`config.mk`:
```
export PLATFORM = ihp-sg13g2
export DESIGN_NAME = router_pkt_tx_flat
export DESIGN_NICKNAME = d
export VERILOG_FILES = /design/src/rtl/router_pkg.sv /design/src/rtl/router_pkt_tx_if.sv /design/src/rtl/router_tx_fifo.sv /design/src/rtl/router_pkt_tx.sv /design/src/flat_wrapper.sv
export SDC_FILE = /design/constraint.sdc
export NUM_CORES = 1
export LEC_CHECK = 0
export ABC_AREA = 1
export BUFFER_PORTS_ARGS = -buffer_cell sg13g2_buf_2
export CELL_PAD_IN_SITES_DETAIL_PLACEMENT = 1
export CELL_PAD_IN_SITES_GLOBAL_PLACEMENT = 1
export CORE_MARGIN = 35
export CORE_UTILIZATION = 40
export DETAILED_ROUTE_END_ITERATION = 16
export PLACE_DENSITY_LB_ADDON = 0.1
export SLEW_MARGIN = 20
export SYNTH_ARGS = -nofsm -noshare
export SYNTH_HDL_FRONTEND = slang
export SYNTH_SLANG_ARGS = --single-unit
```
`constraint.sdc`:
```
create_clock -name clock -period 2.5 [get_ports clock]
set_input_delay 0.5 -clock clock [delete_from_list [all_inputs] [get_ports clock]]
set_output_delay 0.5 -clock clock [all_outputs]
set_load 0.02 [all_outputs]
```
`src/rtl/router_pkg.sv`:
```
// -----------------------------------------------------------------------------
// router_pkg
// Shared definitions for the router packet transmitter:
//   - txState_e     : transmitter FSM states
//   - ADDR0..ADDR2  : legal destination ports, ADDR_ILLEGAL marks the unused code
//   - MAX_PAYLOAD   : largest payload length a command may carry
//   - CNT_W         : width of length / byte-count fields
//   - packHeader()  : builds the header byte {len, addr}
//   - isLegalCmd()  : true when a command may be transmitted
// -----------------------------------------------------------------------------
package router_pkg;

   typedef enum logic [2:0] {
      ST_IDLE,
      ST_COLLECT,
      ST_HEADER,
      ST_PAYLOAD,
      ST_PARITY
   } txState_e;

   localparam logic [1:0] ADDR0        = 2'd0;
   localparam logic [1:0] ADDR1        = 2'd1;
   localparam logic [1:0] ADDR2        = 2'd2;
   localparam logic [1:0] ADDR_ILLEGAL = 2'b11;

   localparam int MAX_PAYLOAD = 63;
   localparam int CNT_W       = $clog2(MAX_PAYLOAD + 1);

   // Header byte as the router expects it: length in the top six bits,
   // destination port in the bottom two.
   function automatic logic [7:0] packHeader(input logic [CNT_W-1:0] len,
                                             input logic [1:0]       addr);
      return {len, addr};
   endfunction

   // A command is legal when it targets a real port and carries at least
   // one payload byte.
   function automatic logic isLegalCmd(input logic [1:0]       addr,
                                       input logic [CNT_W-1:0] len);
      logic addrOk;
      case (addr)
         ADDR0, ADDR1, ADDR2: addrOk = 1'b1;
         ADDR_ILLEGAL:        addrOk = 1'b0;
         default:             addrOk = 1'b0;
      endcase
      return addrOk && (len != '0);
   endfunction

endpackage

```
`src/rtl/router_pkt_tx_if.sv`:
```
// -----------------------------------------------------------------------------
// router_pkt_tx_if
// Bundles the command stream, payload stream and router-side bus of the
// packet transmitter.
//   master : host / environment view (drives command, payload and busy)
//   slave  : transmitter view (drives ready signals, bus and status pulses)
// Signals:
//   cmd_valid/cmd_ready/cmd_addr/cmd_len : command handshake
//   pl_valid/pl_ready/pl_data            : payload byte handshake
//   busy                                 : router back-pressure
//   pkt_valid/pkt_data                   : router input bus
//   tx_done/err_cmd                      : single-cycle status pulses
// -----------------------------------------------------------------------------
interface router_pkt_tx_if;
   import router_pkg::*;

   logic             cmd_valid;
   logic             cmd_ready;
   logic [1:0]       cmd_addr;
   logic [CNT_W-1:0] cmd_len;
   logic             pl_valid;
   logic             pl_ready;
   logic [7:0]       pl_data;
   logic             busy;
   logic             pkt_valid;
   logic [7:0]       pkt_data;
   logic             tx_done;
   logic             err_cmd;

   modport master (
      output cmd_valid, cmd_addr, cmd_len, pl_valid, pl_data, busy,
      input  cmd_ready, pl_ready, pkt_valid, pkt_data, tx_done, err_cmd
   );

   modport slave (
      input  cmd_valid, cmd_addr, cmd_len, pl_valid, pl_data, busy,
      output cmd_ready, pl_ready, pkt_valid, pkt_data, tx_done, err_cmd
   );

endinterface

```
`src/rtl/router_tx_fifo.sv`:
```
// -----------------------------------------------------------------------------
// router_tx_fifo
// Single-clock FIFO buffering one packet's payload.
// Ports:
//   clock, reset  : rising-edge clock, asynchronous active-high reset
//   push_i        : write pushData_i (ignored when full)
//   pop_i         : discard the head entry (ignored when empty)
//   headData_o    : current head entry, visible without popping
//   empty_o/full_o: occupancy flags
// -----------------------------------------------------------------------------
module router_tx_fifo #(
   parameter int DEPTH = 64,
   parameter int WIDTH = 8
) (
   input  logic             clock,
   input  logic             reset,
   input  logic             push_i,
   input  logic [WIDTH-1:0] pushData_i,
   input  logic             pop_i,
   output logic [WIDTH-1:0] headData_o,
   output logic             empty_o,
   output logic             full_o
);

   localparam int AW = (DEPTH > 1) ? $clog2(DEPTH) : 1;

   logic [WIDTH-1:0] mem_q [DEPTH];
   logic [AW-1:0]    wrPtr_q, rdPtr_q;
   logic [AW:0]      count_q;
   logic             doPush, doPop;

   // Pointers wrap explicitly so depths that are not a power of two work.
   function automatic logic [AW-1:0] nextPtr(input logic [AW-1:0] p);
      return (p == AW'(DEPTH - 1)) ? '0 : p + AW'(1);
   endfunction

   assign doPush     = push_i && !full_o;
   assign doPop      = pop_i && !empty_o;
   assign empty_o    = (count_q == '0);
   assign full_o     = (count_q == (AW + 1)'(DEPTH));
   assign headData_o = mem_q[rdPtr_q];

   // Pointer and occupancy bookkeeping; reset empties the buffer.
   always_ff @(posedge clock or posedge reset) begin
      if (reset) begin
         wrPtr_q <= '0;
         rdPtr_q <= '0;
         count_q <= '0;
      end else begin
         if (doPush) wrPtr_q <= nextPtr(wrPtr_q);
         if (doPop)  rdPtr_q <= nextPtr(rdPtr_q);
         case ({doPush, doPop})
            2'b10:   count_q <= count_q + (AW + 1)'(1);
            2'b01:   count_q <= count_q - (AW + 1)'(1);
            default: count_q <= count_q;
         endcase
      end
   end

   // Storage needs no reset: the pointers decide what is valid.
   always_ff @(posedge clock) begin
      if (doPush) mem_q[wrPtr_q] <= pushData_i;
   end

endmodule

```
`src/rtl/router_pkt_tx.sv`:
```
// -----------------------------------------------------------------------------
// router_pkt_tx
// Packet source for a router input port. Accepts a command (addr, len),
// buffers len payload bytes, then sends header, payload and parity to the
// router, stalling whenever busy is high at a clock edge.
// Ports:
//   clock, reset : rising-edge clock, asynchronous active-high reset
//   err_inject   : only with ROUTER_TX_ERR_INJECT_EN; sampled at command
//                  accept, inverts the parity byte of that packet
//   bus          : router_pkt_tx_if.slave (command, payload, router bus,
//                  tx_done / err_cmd pulses)
// Parameter:
//   FIFO_DEPTH   : payload buffer depth, must be at least 63
// Optional feature macro: ROUTER_TX_ERR_INJECT_EN
// -----------------------------------------------------------------------------
module router_pkt_tx
   import router_pkg::*;
#(
   parameter int FIFO_DEPTH = 64
) (
   input  logic                 clock,
   input  logic                 reset,
`ifdef ROUTER_TX_ERR_INJECT_EN
   input  logic                 err_inject,
`endif
   router_pkt_tx_if.slave       bus
);

   txState_e         state_q, state_d;
   logic [1:0]       addr_q, addr_d;
   logic [CNT_W-1:0] len_q, len_d;
   logic [CNT_W-1:0] count_q, count_d;
   logic [7:0]       parity_q, parity_d;
   logic             txDone_q, txDone_d;
   logic             errCmd_q, errCmd_d;
   logic [7:0]       parityByte;
   logic             cmdFire, plFire, fifoPop;
   logic             fifoEmpty, fifoFull;
   logic [7:0]       fifoHead;

`ifdef ROUTER_TX_ERR_INJECT_EN
   logic             inject_q, inject_d;
   assign parityByte = inject_q ? ~parity_q : parity_q;
`else
   assign parityByte = parity_q;
`endif

   assign bus.cmd_ready = (state_q == ST_IDLE);
   assign bus.pl_ready  = (state_q == ST_COLLECT) && (count_q < len_q) && !fifoFull;
   assign bus.pkt_valid = (state_q == ST_HEADER) || (state_q == ST_PAYLOAD);
   assign bus.tx_done   = txDone_q;
   assign bus.err_cmd   = errCmd_q;

   assign cmdFire = bus.cmd_valid && bus.cmd_ready;
   assign plFire  = bus.pl_valid && bus.pl_ready;
   assign fifoPop = (state_q == ST_PAYLOAD) && !bus.busy && !fifoEmpty;

   router_tx_fifo #(
      .DEPTH (FIFO_DEPTH),
      .WIDTH (8)
   ) u_fifo (
      .clock      (clock),
      .reset      (reset),
      .push_i     (plFire),
      .pushData_i (bus.pl_data),
      .pop_i      (fifoPop),
      .headData_o (fifoHead),
      .empty_o    (fifoEmpty),
      .full_o     (fifoFull)
   );

   // Bus byte mux: header, buffered payload head, or the running parity.
   // The parity byte travels with pkt_valid low, as the router expects.
   always_comb begin
      bus.pkt_data = 8'h00;
      case (state_q)
         ST_HEADER:  bus.pkt_data = packHeader(len_q, addr_q);
         ST_PAYLOAD: bus.pkt_data = fifoHead;
         ST_PARITY:  bus.pkt_data = parityByte;
         default:    bus.pkt_data = 8'h00;
      endcase
   end

   // Next-state logic. count_q is reused: it counts pushes while collecting
   // and is cleared on entry to HEADER so it then counts pops.
   always_comb begin
      state_d  = state_q;
      addr_d   = addr_q;
      len_d    = len_q;
      count_d  = count_q;
      parity_d = parity_q;
      txDone_d = 1'b0;
      errCmd_d = 1'b0;
`ifdef ROUTER_TX_ERR_INJECT_EN
      inject_d = inject_q;
`endif
      case (state_q)
         ST_IDLE: begin
            if (cmdFire) begin
               if (isLegalCmd(bus.cmd_addr, bus.cmd_len)) begin
                  addr_d   = bus.cmd_addr;
                  len_d    = bus.cmd_len;
                  count_d  = '0;
                  parity_d = packHeader(bus.cmd_len, bus.cmd_addr);
`ifdef ROUTER_TX_ERR_INJECT_EN
                  inject_d = err_inject;
`endif
                  state_d  = ST_COLLECT;
               end else begin
                  errCmd_d = 1'b1;
               end
            end
         end
         ST_COLLECT: begin
            if (plFire) begin
               count_d  = count_q + CNT_W'(1);
               parity_d = parity_q ^ bus.pl_data;
               if (count_q + CNT_W'(1) == len_q) begin
                  count_d = '0;
                  state_d = ST_HEADER;
               end
            end
         end
         ST_HEADER: begin
            if (!bus.busy) state_d = ST_PAYLOAD;
         end
         ST_PAYLOAD: begin
            if (fifoPop) begin
               count_d = count_q + CNT_W'(1);
               if (count_q + CNT_W'(1) == len_q) state_d = ST_PARITY;
            end
         end
         ST_PARITY: begin
            if (!bus.busy) begin
               state_d  = ST_IDLE;
               txDone_d = 1'b1;
            end
         end
         default: state_d = ST_IDLE;
      endcase
   end

   // State register; reset abandons any packet in flight.
   always_ff @(posedge clock or posedge reset) begin
      if (reset) begin
         state_q  <= ST_IDLE;
         addr_q   <= '0;
         len_q    <= '0;
         count_q  <= '0;
         parity_q <= '0;
         txDone_q <= 1'b0;
         errCmd_q <= 1'b0;
`ifdef ROUTER_TX_ERR_INJECT_EN
         inject_q <= 1'b0;
`endif
      end else begin
         state_q  <= state_d;
         addr_q   <= addr_d;
         len_q    <= len_d;
         count_q  <= count_d;
         parity_q <= parity_d;
         txDone_q <= txDone_d;
         errCmd_q <= errCmd_d;
`ifdef ROUTER_TX_ERR_INJECT_EN
         inject_q <= inject_d;
`endif
      end
   end

endmodule

```
`src/flat_wrapper.sv`:
```
// flat-port wrapper written by rule: the top's interface ports become plain ports
module router_pkt_tx_flat import router_pkg::*;
#(
   parameter int FIFO_DEPTH = 64
)
  (clock, reset, bus_cmd_valid, bus_cmd_addr, bus_cmd_len, bus_pl_valid, bus_pl_data, bus_busy, bus_cmd_ready, bus_pl_ready, bus_pkt_valid, bus_pkt_data, bus_tx_done, bus_err_cmd);
  router_pkt_tx_if bus_i ();
  input  logic clock;
  input  logic reset;
  input wire logic [$bits(bus_i.cmd_valid)-1:0] bus_cmd_valid;
  input wire logic [$bits(bus_i.cmd_addr)-1:0] bus_cmd_addr;
  input wire logic [$bits(bus_i.cmd_len)-1:0] bus_cmd_len;
  input wire logic [$bits(bus_i.pl_valid)-1:0] bus_pl_valid;
  input wire logic [$bits(bus_i.pl_data)-1:0] bus_pl_data;
  input wire logic [$bits(bus_i.busy)-1:0] bus_busy;
  output wire logic [$bits(bus_i.cmd_ready)-1:0] bus_cmd_ready;
  output wire logic [$bits(bus_i.pl_ready)-1:0] bus_pl_ready;
  output wire logic [$bits(bus_i.pkt_valid)-1:0] bus_pkt_valid;
  output wire logic [$bits(bus_i.pkt_data)-1:0] bus_pkt_data;
  output wire logic [$bits(bus_i.tx_done)-1:0] bus_tx_done;
  output wire logic [$bits(bus_i.err_cmd)-1:0] bus_err_cmd;
  assign bus_i.cmd_valid = bus_cmd_valid;
  assign bus_i.cmd_addr = bus_cmd_addr;
  assign bus_i.cmd_len = bus_cmd_len;
  assign bus_i.pl_valid = bus_pl_valid;
  assign bus_i.pl_data = bus_pl_data;
  assign bus_i.busy = bus_busy;
  assign bus_cmd_ready = bus_i.cmd_ready;
  assign bus_pl_ready = bus_i.pl_ready;
  assign bus_pkt_valid = bus_i.pkt_valid;
  assign bus_pkt_data = bus_i.pkt_data;
  assign bus_tx_done = bus_i.tx_done;
  assign bus_err_cmd = bus_i.err_cmd;
  router_pkt_tx #(.FIFO_DEPTH(FIFO_DEPTH)) u_core (.clock(clock), .reset(reset), .bus(bus_i));
endmodule
```
==> summary.md, run 1 <==
| Metric | Value |
|---|---|
| Post-DR wirelength/cell | `32.9 um` |
| Slew HR | `0.616` |
| Synth Cell Area | `around 54000 sq um` |
| TAP cells | `0` |
| Worst vdd ir | `19900 uV` |
| Total chip power | `0.0333 W` |
| Antenna violations before repair | `0` |
| Power share of the clock group | `0.256` |
| GRT Total Usage | `0.0958` |
| Yosys warns | `1` |
| Leakage Power | `4310 nW` |
| Maxcap violations | `0` |
| H-tree depth | `4` |
| Hold path start | `u_core.u_fifo.count_q[6]` |
| Final worst clock skew | `0.0111 ns` |
| Cell mode on critical path | `nand3_1` |
| Sw frac | `0.286` |
| Slew Limit Fails | `0` |
| R2r worst-path depth | `14` |
| Worst Tran Pin Value | `0.962 ns` |
| Fin nets | `4342` |
| Routed Wire Length | `143000 um` |
| Port bufs | `33` |
| Storage cell area | `approximately 27000 sq um` |
| Global-route track usage on Metal2 | `0.237` |
| Max-fanout violation count | `1` |
| Antenna viol nets, final | `0` |
| DP Wirelength | `between 100000 and 150000 um` |
| GP Congestion | `between 0.4 and 0.5` |
| Starting density of the core | `0.404` |
| Synthesized area per cell | `roughly 15 sq um` |
| Seq/Total Area, Yosys | `0.509` |
| Cts bufs inserted | `87` |
| Reg2reg setup slack | `0.33 ns` |
| Net Sw Power | `roughly 0.0095 W` |
| Fillers | `9194` |
| Chip Width | `437 um` |
| Multi-input gate area in the final layout | `21400 sq um` |
| Core ar. | `133000 sq um` |
| Worst min-delay path endpoint | `u_core.u_fifo.count_q[6]` |
| Drt first pass iters | `5` |
| WHS | `between 0.2 and 0.3 ns` |
| RSZ-0062 raised after global routing | `true` |
| Fin crit period | `2.72 ns` |
| Origin of the critical flop-to-flop path | `u_core.state_q[2]` |
| I/O pins | `34` |
| Global route total overflow | `0` |
| Hold path cells | `1` |
| Num Clock Sinks | `558` |
| Status | `complete, but fails checks` |
| Startpoint types | `flip-flop` |
| Critical Path End Type | `output port` |
| Critical Path Slowest Stage Cell | `nand3_1` |
| Area grow syn2layout | `17.4%` |
| Vias per std cell | `5.95` |
| Share of cells above drive strength 1 | `0.0794` |
| Clock transition at the registers of the reported paths | `0.03 ns` |
| Final period utilization | `1.09` |
| Final hold violations | `0` |
| Fin worst setup slack | `-0.220 ns` |
| Clock Path Buffers | `3` |
| Number of global-route vias before repair | `27013` |
| # rows | `96` |
| ANT cells | `0` |
| Root Buffer | `buf_16` |
| DRT iter0 DRCs | `~1300` |
| Crit-path max cell delay | `between 0.2 and 0.25 ns` |
| Pin count of the biggest net entering global routing | `17` |
| Hold Path Class | `reg -> reg` |
| Global-route wire length before repair | `210000 um` |
| CP Data Required Time | `2.00 ns` |
| Failing checks | `fanout limit, setup timing` |
| Clk Latency, worst-skew pair | `0.34 ns` |
| CP arrival | `2.22 ns` |
| WS Path Type | `reg -> out` |
| Routing usage on Metal3 | `0.150` |
| Critical Path, Cell by Cell | `buf_4 > buf_16 > buf_1 > buf_2 > nand2b_1 > nand3_1 > nand3_1 > nand3_1 > nand3_1 > nand3_1 > a21oi_1 > buf_2 > nand2b_1 > buf_2` |
| Pwr dens | `528 nW/um^2` |
| DIE AREA | `191000 sq um` |
| Distinct cells, synth | `36` |
| Dpl cells | `4200` |
| Setup violators final | `8` |
| Via count | `25763` |
| Post-synthesis cell count | `3538` |
| Critical Path Fanout Max | `8` |
| Worst reg2reg path endpoint | `u_core.u_fifo.mem_q[43][5]` |
| Chip height | `437 um` |
| Fmax | `0.368 GHz` |
| Most frequent cells in the layout | `nand2_1 (1040), nand3_1 (635), dfrbpq_1 (555)` |
| Comb pwr share | `0.290` |
| Most common cell after layout, fill and taps aside | `nand2_1` |
| CTS tree | `built` |
| Int Pwr | `0.0238 W` |
| Most used routing layer | `Metal2` |
| Metal4 Use GR | `0.00396` |
| Residual DRC | `0` |
| Sequential power share | `0.454` |
| Post-CTS Hold Buffers | `0` |
| Non-Filler Instances | `4330` |
| Register bit total from synthesis | `558` |
[through the flow]
stage / cell area (sq um) / utilization / worst slack [ns] / setup TNS, ns
detailed placement: 57200 / 0.431 / -0.108 / -0.108
floorplan: 57400 / - / 0.790 / 0
global route: 63100 / 0.475 / -0.453 / -2.56
global placement: 57200 / 0.431 / -0.117 / -0.117
CTS: 62400 / 0.470 / -0.341 / -1.75
finish: 63100 / 0.475 / -0.220 / -0.765
[what timing repair did]
item	CTS	global route
pin swaps	52	57
setup buffers	19	18
resized for setup	103	70
endpoints found under the setup margin	8	8
[sequential cells by signal, indices dropped and copies added (netlist names)]
register	flops
u_core.bus.tx_done	1
u_core.len_q	6
u_core.u_fifo.mem_q	512
u_core.count_q	6
u_core.addr_q	2
u_core.u_fifo.count_q	7
u_core.state_q	3
u_core.u_fifo.rdPtr_q	6
u_core.bus.err_cmd	1
u_core.parityByte	8
u_core.u_fifo.wrPtr_q	6
[worst max-delay path, delay by kind of cell, from the launching register on]
kind	cells	cell delay, ns
buf+inv	6	0.65
compound gates	1	0.13
flops	1	0.22
simple gates	7	0.87
[cell type report]
type,instances,area share
clock inverters,1,0.000115
clock buffers,97,0.0698
inverters,119,0.0118
flip-flops and latches,558,0.433
tie cells,512,0.0589
repair buffers,535,0.0868
multi-input cells,2508,0.339
[power groups by stage]
| stage | registers, W | clock network [W] | logic (W) |
|---|---|---|---|
| floorplan | 0.0147 | 0 | 0.00538 |
| global placement | 0.0152 | 0 | 0.00823 |
| detailed placement | 0.0152 | 0 | 0.00843 |
| CTS | 0.0151 | 0.00860 | 0.00912 |
| global route | 0.0152 | 0.00893 | 0.0106 |
| finish | 0.0151 | 0.00853 | 0.00965 |
[worst max-delay path by stage]
stage          slack, ns  depth (start not counted)                     start              end
2_1_floorplan       0.79                         12  u_core.u_fifo.rdPtr_q[1]  bus_pkt_data[0]
3_3_place_gp       -0.12                         13  u_core.u_fifo.rdPtr_q[1]  bus_pkt_data[5]
3_5_place_dp       -0.11                         12  u_core.u_fifo.rdPtr_q[0]  bus_pkt_data[5]
4_1_cts            -0.34                         15  u_core.u_fifo.rdPtr_q[0]  bus_pkt_data[5]
5_1_grt            -0.45                         14  u_core.u_fifo.rdPtr_q[0]  bus_pkt_data[5]
6_report           -0.22                         14  u_core.u_fifo.rdPtr_q[0]  bus_pkt_data[6]
[per-layer routing]
layer,routed length [um],vias to the layer above
Metal1,-,13095
Metal2,76600,12181
Metal3,61500,480
Metal4,4430,7
Metal5,51,-
[cell usage after synthesis]
cell type / instances / share of area
xor2_1: 1 / 0.00027
a221oi_1: 4 / 0.0011
inv_8: 3 / 0.0010
nand2_2: 11 / 0.0022
nor2_1: 56 / 0.0076
buf_8: 38 / 0.017
buf_16: 19 / 0.016
and3_1: 1 / 0.00024
a21oi_1: 119 / 0.020
nor3_2: 1 / 0.00030
nand2b_1: 233 / 0.039
buf_1: 163 / 0.022
nand4_1: 16 / 0.0032
a22oi_1: 75 / 0.015
nand2_1: 1042 / 0.14
nand3b_1: 2 / 0.00047
buf_2: 83 / 0.014
inv_2: 1 / 0.00014
nor2_2: 11 / 0.0022
nor2b_1: 10 / 0.0017
buf_4: 49 / 0.013
or2_1: 1 / 0.00017
nor3_1: 12 / 0.0020
nor2b_2: 2 / 0.00047
inv_4: 6 / 0.0012
a21oi_2: 3 / 0.00081
and2_1: 4 / 0.00068
o21ai_1: 223 / 0.038
a21o_1: 11 / 0.0026
tiehi: 1 / 0.00014
inv_1: 109 / 0.011
dfrbpq_1: 558 / 0.51
mux2_1: 4 / 0.0014
xnor2_1: 29 / 0.0078
nor4_1: 2 / 0.00041
nand3_1: 635 / 0.11
[cells by family after synthesis]
logic type | count (synthesis) | synth area share
AND/OR/NAND/NOR | 2039 | 0.309
buffers and inverters | 471 | 0.0954
AO/OA/AOI/OAI | 435 | 0.0774
XOR/XNOR | 30 | 0.00810
flip-flops | 558 | 0.509
other | 1 | 0.000135
multiplexers | 4 | 0.00135
(Power assumes the default switching activity.)
==> run 2, diff against run 1 <==
Settings changed: ABC_AREA 1 to not set, TNS_END_PERCENT set to 10.
==> summary.md, run 2 <==
| Metric | Value |
|---|---|
| CP arrival | `2.06 ns (-0.16 ns)` |
| Worst Tran Pin Value | `0.436 ns (-0.527 ns)` |
| Final hold violations | `0 (unchanged)` |
| # rows | `92 (-4.2%)` |
| Crit path max-delay family | `buffers and inverters` |
| WS Path Type | `reg -> out` |
| Net Sw Power | `0.00559 W (-41%)` |
| Distinct cells, synth | `35 (-2.8%)` |
| Final period utilization | `1.03 (-0.0623)` |
| Register bit total from synthesis | `558 (unchanged)` |
| Cts bufs inserted | `87 (unchanged)` |
| H-tree depth | `4 (unchanged)` |
| Pwr dens | `477 nW/um^2 (-9.7%)` |
| Chip height | `421 um (-3.6%)` |
| I/O pins | `34 (unchanged)` |
| Failing checks | `fanout limit, setup timing` |
| Startpoint types | `flip-flop` |
| Most common cell after layout, fill and taps aside | `dfrbpq_1` |
| Core ar. | `122000 sq um (-8.3%)` |
| Drt first pass iters | `4 (-1)` |
| WHS | `0.300 ns (+0.0197 ns)` |
| Dpl cells | `2492 (-41%)` |
| CP Data Required Time | `2.00 ns (about the same)` |
| Worst vdd ir | `16800 uV (-16%)` |
| Fin nets | `2610 (-40%)` |
| Port bufs | `33 (unchanged)` |
| Root Buffer | `buf_16` |
| Routed Metal2 length | `56100 um (-27%)` |
| Number of global-route vias before repair | `18139 (-33%)` |
| Slew HR | `0.826 (+0.210)` |
| Fin worst setup slack | `-0.0645 ns (+0.156 ns)` |
| Global-route wire length before repair | `153000 um (-27%)` |
| RSZ-0062 raised after global routing | `true` |
| DIE AREA | `177000 sq um (-7.1%)` |
| Post-synth top cells | `dfrbpq_1 (558), mux2_1 (537), mux4_1 (145), buf_1 (107), nand2_1 (76)` |
| Max reg flops | `512 (unchanged)` |
| Final Core Density | `0.474 (about the same)` |
| Post-synthesis cell count | `1912 (-46%)` |
| Max-fanout violation count | `1 (unchanged)` |
| Critical Path Slowest Stage Cell | `dfrbpq_2` |
| Num Clock Sinks | `558 (unchanged)` |
| Global route total overflow | `0 (unchanged)` |
| Antenna violations before repair | `1 (+1)` |
| Synth Cell Area | `49200 sq um (-8.5%)` |
| Fin crit period | `2.56 ns (-0.156 ns)` |
| Hold Path Class | `reg -> reg` |
| Critical Path End Type | `output port` |
| Post-synthesis mux area share | `0.310 (+0.309)` |
| Int Pwr | `0.0220 W (-7.6%)` |
| Area grow syn2layout | `17.5%` |
| Setup violators final | `3 (-5)` |
| Share of cells above drive strength 1 | `0.0947 (+0.0152)` |
| Via count | `16067 (-38%)` |
| Seq/Total Area, Yosys | `0.556 (+0.0470)` |
| Combinational family with the most area after synthesis | `multiplexers` |
| WP buf/inv | `4 (-2)` |
| GP Congestion | `0.464 (-2.7%)` |
| Largest reg by FF count | `u_core.u_fifo.mem_q` |
| Area contributors post-synth | `dfrbpq_1 (56%), mux2_1 (20%), mux4_1 (11%)` |
| Clock Path Buffers | `3 (unchanged)` |
| Pin count of the biggest net entering global routing | `17 (unchanged)` |
| Area leader, netlist | `dfrbpq_1` |
| Post-CTS Hold Buffers | `0 (unchanged)` |
| Yosys warns | `1 (unchanged)` |
| Compound-Gate Fraction of Synth Area | `0.0238 (-0.0535)` |
| Synth Flop Type | `dfrbpq_1` |
| Fmax | `0.390 GHz (+6.1%)` |
| Maxcap violations | `0 (unchanged)` |
| DR WL Metal4 | `972 um (-78%)` |
| Sequential power share | `0.473 (+0.019)` |
| Starting density of the core | `0.404 (-0.000688)` |
| Post-synth top area share | `0.556 (+0.0470)` |
| Power share of the clock group | `0.307 (+0.051)` |
| Xor/xnor share of the synthesized area | `0.00797 (-0.000136)` |
| GRT Total Usage | `0.0770 (-0.0188)` |
| Critical Path, Cell by Cell | `buf_8 > buf_2 > buf_8 > mux4_1 > a22oi_1 > a21o_1 > nand4_1 > nand4_1 > o21ai_1 > buf_2` |
| Final worst clock skew | `0.00795 ns (-0.00316 ns)` |
| WL Metal3 | `48600 um (-21%)` |
| Post-place setup slack | `0.0250 ns (+0.133 ns)` |
| Clk Latency, worst-skew pair | `0.35 ns (about the same)` |
| Sw frac | `0.203 (-0.0831)` |
| Crit-path max cell delay | `0.28 ns (+0.05 ns)` |
| TAP cells | `0 (unchanged)` |
| Clock transition at the registers of the reported paths | `0.03 ns (about the same)` |
| Synthesized area per cell | `25.7 sq um (+69%)` |
| Post-DR wirelength/cell | `40.7 um (+24%)` |
| Most common cell in the netlist | `dfrbpq_1` |
| Residual DRC | `0 (unchanged)` |
| Status | `complete, but fails checks` |
| Non-Filler Instances | `2598 (-40%)` |
| Chip Width | `421 um (-3.6%)` |
| DP Wirelength | `78500 um (-29%)` |
| Critical Path Fanout Max | `7 (-1)` |
| ANT cells | `0 (unchanged)` |
| Slew Limit Fails | `0 (unchanged)` |
| Leakage Power | `4190 nW (-2.6%)` |
| DRT iter0 DRCs | `656 (-50%)` |
| Routed Wire Length | `106000 um (-26%)` |
| Simple-gate portion of the synthesized area | `0.0477 (-0.261)` |
| Most frequent cells in the layout | `dfrbpq_1 (557), mux2_1 (533), tiehi (512)` |
| Antenna viol nets, final | `0 (unchanged)` |
| CTS tree | `built` |
| Vias per std cell | `6.18 (+3.9%)` |
| Comb pwr share | `0.219 (-0.071)` |
-- run 2: cell types whose count changed after synthesis, moves of 39 or more --
cell	change
mux4_1	+145
nand3_1	-616
nand2_1	-966
a22oi_1	-45
mux2_1	+533
a21oi_1	-90
buf_1	-56
inv_1	-86
o21ai_1	-176
nand2b_1	-207
buf_2	-39
-- run 2: layout make-up --
class,instances,area (sq um)
clock buffers,97,4400
clock inverters,1,7.26
fillers,7310,64100
inverters,23,125
multi-input cells,1096,19200
flip-flops and latches,558,27300
tie cells,512,3720
repair buffers,311,3000
-- run 2: metal layers --
| metal | share of wire | GRT usage |
|---|---|---|
| Metal2 | 0.53 | 0.181 |
| Metal3 | 0.46 | 0.131 |
| Metal4 | 0.0092 | 0 |
| Metal5 | 0.00026 | 0 |
-- run 2: per-stage QoR --
stage,setup TNS (ns),total power [W],cell area (sq um)
final,-0.131,0.0276,57800
after global routing,-1.41,0.0284,57800
after CTS,-0.894,0.0276,57700
after detailed placement,0,0.0189,53000
after global placement,0,0.0189,53000
after floorplan,0,0.0177,52900
-- run 2: cells by family after synthesis --
group                  count (synthesis)
multiplexers                         682
flip-flops                           558
AND/OR/NAND/NOR                      269
buffers and inverters                257
AO/OA/AOI/OAI                        118
XOR/XNOR                              27
other                                  1
-- run 2: worst register-to-register path: stages, from the launching register on --
cell      delay [ns]
dfrbpq_1        0.23
nor3_1          0.19
nand4_1         0.28
nand2_1         0.11
a21o_1          0.18
buf_1           0.16
nor4_2          0.06
buf_2           0.18
nand2_1         0.07
buf_1           0.34
mux2_1          0.25
-- run 2: path summary, 6_finish.rpt --
check	from	endpoint	slack (ns)	depth (start not counted)
max in group asynchronous	reset	u_core.state_q[1]	1.37	4
worst max-delay path	u_core.u_fifo.rdPtr_q[0]	bus_pkt_data[1]	-0.06	10
worst max register to register	u_core.u_fifo.count_q[0]	u_core.u_fifo.mem_q[40][0]	0.33	10
worst min-delay path	u_core.u_fifo.count_q[6]	u_core.u_fifo.count_q[6]	0.30	1
min in group asynchronous	reset	u_core.parityByte[2]	0.59	2
worst min register to register	u_core.u_fifo.count_q[6]	u_core.u_fifo.count_q[6]	0.30	1
-- run 2: timing repair --
item / CTS / global route
setup buffers: 8 / 0
endpoints found under the setup margin: 8 / 8
gates resized for setup: 44 / 14
pin swaps: 5 / 6
-- run 2: power groups by stage --
stage               sequential (W)  clock (W)  combinational, W
global placement            0.0131          0           0.00578
detailed placement          0.0131          0           0.00580
finish                      0.0130    0.00847           0.00604
floorplan                   0.0129          0           0.00473
CTS                         0.0130    0.00857           0.00603
global route                0.0131    0.00890           0.00638
==> run 3, diff against run 2 <==
Settings changed: ABC_AREA set to 1.
==> summary.md, run 3 (synthesis gave the netlist of run 1 again) <==
| Metric | Value |
|---|---|
| Largest reg by FF count | `u_core.u_fifo.mem_q` |
| Post-CTS Hold Buffers | `0 (unchanged)` |
| Antenna viol nets, final | `0 (unchanged)` |
| Status | `complete, but fails checks` |
| Chip height | `437 um (+3.8%)` |
| Placed Area | `57200 sq um (+8.0%)` |
| Worst vdd ir | `19100 uV (+14%)` |
| I/O pins | `34 (unchanged)` |
| Clock Path Buffers | `3 (unchanged)` |
| Fin crit period | `2.76 ns (+0.199 ns)` |
| CP arrival | `2.26 ns (+0.20 ns)` |
| Max-fanout violation count | `1 (unchanged)` |
| ANT cells | `0 (unchanged)` |
| Post-DR wirelength/cell | `32.8 um (-19%)` |
| Global-route wire length before repair | `210000 um (+37%)` |
| Fin worst setup slack | `-0.263 ns (-0.199 ns)` |
| Max reg flops | `512 (unchanged)` |
| RSZ-0062 raised after global routing | `true` |
| Clock transition at the registers of the reported paths | `0.03 ns (about the same)` |
| Pwr dens | `523 nW/um^2 (+9.8%)` |
| Num Clock Sinks | `558 (unchanged)` |
| Failing checks | `fanout limit, setup timing` |
| Maxcap violations | `0 (unchanged)` |
| Slew Limit Fails | `0 (unchanged)` |
| Post-place setup slack | `-0.108 ns (-0.133 ns)` |
| GRT Total Usage | `0.0954 (+0.0184)` |
| Post-route setup TNS | `-1.12 ns (-0.993 ns)` |
| Drt first pass iters | `5 (+1)` |
| Critical Path Slowest Stage Cell | `o21ai_1` |
| Critical Path, Cell by Cell | `nand2_2 > inv_4 > buf_16 > buf_16 > buf_8 > a22oi_1 > o21ai_1 > a21oi_2 > o21ai_1 > nand2_1 > nand2_1 > nand3b_1 > nand2_1 > buf_2` |
| CP Data Required Time | `2.00 ns (about the same)` |
| Crit path max-delay family | `simple AND/OR/NAND/NOR gates` |
| Global route total overflow | `0 (unchanged)` |
| Most frequent cells in the layout | `nand2_1 (1041), nand3_1 (635), dfrbpq_1 (555)` |
| Fin nets | `4328 (+66%)` |
| Chip Width | `437 um (+3.8%)` |
| DIE AREA | `191000 sq um (+7.7%)` |
| Leakage Power | `4340 nW (+3.5%)` |
| Share of cells above drive strength 1 | `0.0679 (-0.0268)` |
| Global-route track usage on Metal2 | `0.236 (+0.0550)` |
| Root Buffer | `buf_16` |
| Final worst clock skew | `0.0109 ns (+0.00297 ns)` |
| DRT iter0 DRCs | `1395 (+110%)` |
| Critical Path End Type | `output port` |
| Port bufs | `33 (unchanged)` |
| TAP cells | `0 (unchanged)` |
| Via count | `25638 (+60%)` |
| Critical Path Fanout Max | `7 (unchanged)` |
| Hold Path Class | `reg -> reg` |
| Number of global-route vias before repair | `26962 (+49%)` |
| Cts bufs inserted | `87 (unchanged)` |
| Vias per std cell | `5.94 (-3.9%)` |
| Setup violators final | `8 (+5)` |
| WS Path Type | `reg -> out` |
| Crit-path max cell delay | `0.32 ns (+0.04 ns)` |
| Final hold violations | `0 (unchanged)` |
| Antenna violations before repair | `0 (-1)` |
| Clk Latency, worst-skew pair | `0.34 ns (about the same)` |
| H-tree depth | `4 (unchanged)` |
| Metal4 Use GR | `0.00359 (+0.00359)` |
| Fmax | `0.362 GHz (-7.2%)` |
| DP Wirelength | `111000 um (+41%)` |
| GP Congestion | `0.477 (+2.8%)` |
| Routing usage on Metal3 | `0.150 (+0.0192)` |
| Area grow syn2layout | `15.6%` |
| WP buf/inv | `5 (+1)` |
| Residual DRC | `0 (unchanged)` |
| Starting density of the core | `0.404 (+0.000688)` |
| Pin count of the biggest net entering global routing | `17 (unchanged)` |
| Cell mode on critical path | `nand2_1` |
| Routed Wire Length | `142000 um (+34%)` |
| CTS tree | `built` |
| Most common cell after layout, fill and taps aside | `nand2_1` |
| Slew HR | `0.590 (-0.236)` |
| Core ar. | `133000 sq um (+9.1%)` |
| Most used routing layer | `Metal2` |
| WHS | `0.280 ns (-0.0196 ns)` |
| Finished Cell Area | `62100 sq um (+7.5%)` |
| Fillers | `9250 (+27%)` |
| Worst Tran Pin Value | `1.03 ns (+0.592 ns)` |
| Final period utilization | `1.11 (+0.0796)` |
| # rows | `96 (+4.3%)` |
| Startpoint types | `flip-flop` |
[run 3: cell count changes in the layout (fill, tap and decap cells not counted), moves of 91 or more]
cell	delta
a21oi_1	+91
mux2_1	-529
nand3_1	+616
o21ai_1	+176
nand2_1	+965
mux4_1	-145
nand2b_1	+206
buf_1	+190
[run 3: repair_timing]
item,in CTS,in global routing
endpoints found under the setup margin,8,8
gates resized for setup,48,19
setup buffers,5,14
pin swaps,16,16
cloned,0,0
[run 3: cell type report]
class / count / area [sq um] / area share
repair buffers: 521 / 4610 / 0.0743
clock buffers: 97 / 4400 / 0.0708
tie cells: 512 / 3720 / 0.0598
inverters: 119 / 742 / 0.0119
multi-input cells: 2508 / 21300 / 0.343
clock inverters: 1 / 7.26 / 0.000117
flip-flops and latches: 558 / 27300 / 0.440
[run 3: stage by stage]
step,std cells,utilization,power (W)
floorplan,4049,-,0.0201
finish,4316,0.467,0.0325
global route,4316,0.467,0.0340
detailed placement,4200,0.431,0.0236
global placement,4200,0.431,0.0234
CTS,4303,0.466,0.0324
[run 3: report_power, final]
part	internal, W	switching (W)
logic	0.00321	0.00563
registers	0.0143	0.000827
clock network	0.00563	0.00290
total	0.0231	0.00936
[run 3: layer usage]
layer | part of all wire | up-vias | routed length (um)
Metal1 | - | 13066 | -
Metal2 | 0.54 | 12057 | 75800
Metal3 | 0.43 | 507 | 61300
Metal4 | 0.032 | 8 | 4500
Metal5 | 0.00032 | - | 46
[run 3: final timing paths]
check                                          from                         end  slack (ns)  depth (start not counted)
max reg2reg                       u_core.state_q[2]  u_core.u_fifo.mem_q[43][5]        0.34                         14
min in group asynchronous                     reset           u_core.count_q[2]        0.54                          2
min reg2reg                u_core.u_fifo.count_q[6]    u_core.u_fifo.count_q[6]        0.28                          1
max                        u_core.u_fifo.rdPtr_q[0]             bus_pkt_data[5]       -0.26                         14
max in group asynchronous                     reset           u_core.state_q[1]        1.46                          5
min                        u_core.u_fifo.count_q[6]    u_core.u_fifo.count_q[6]        0.28                          1
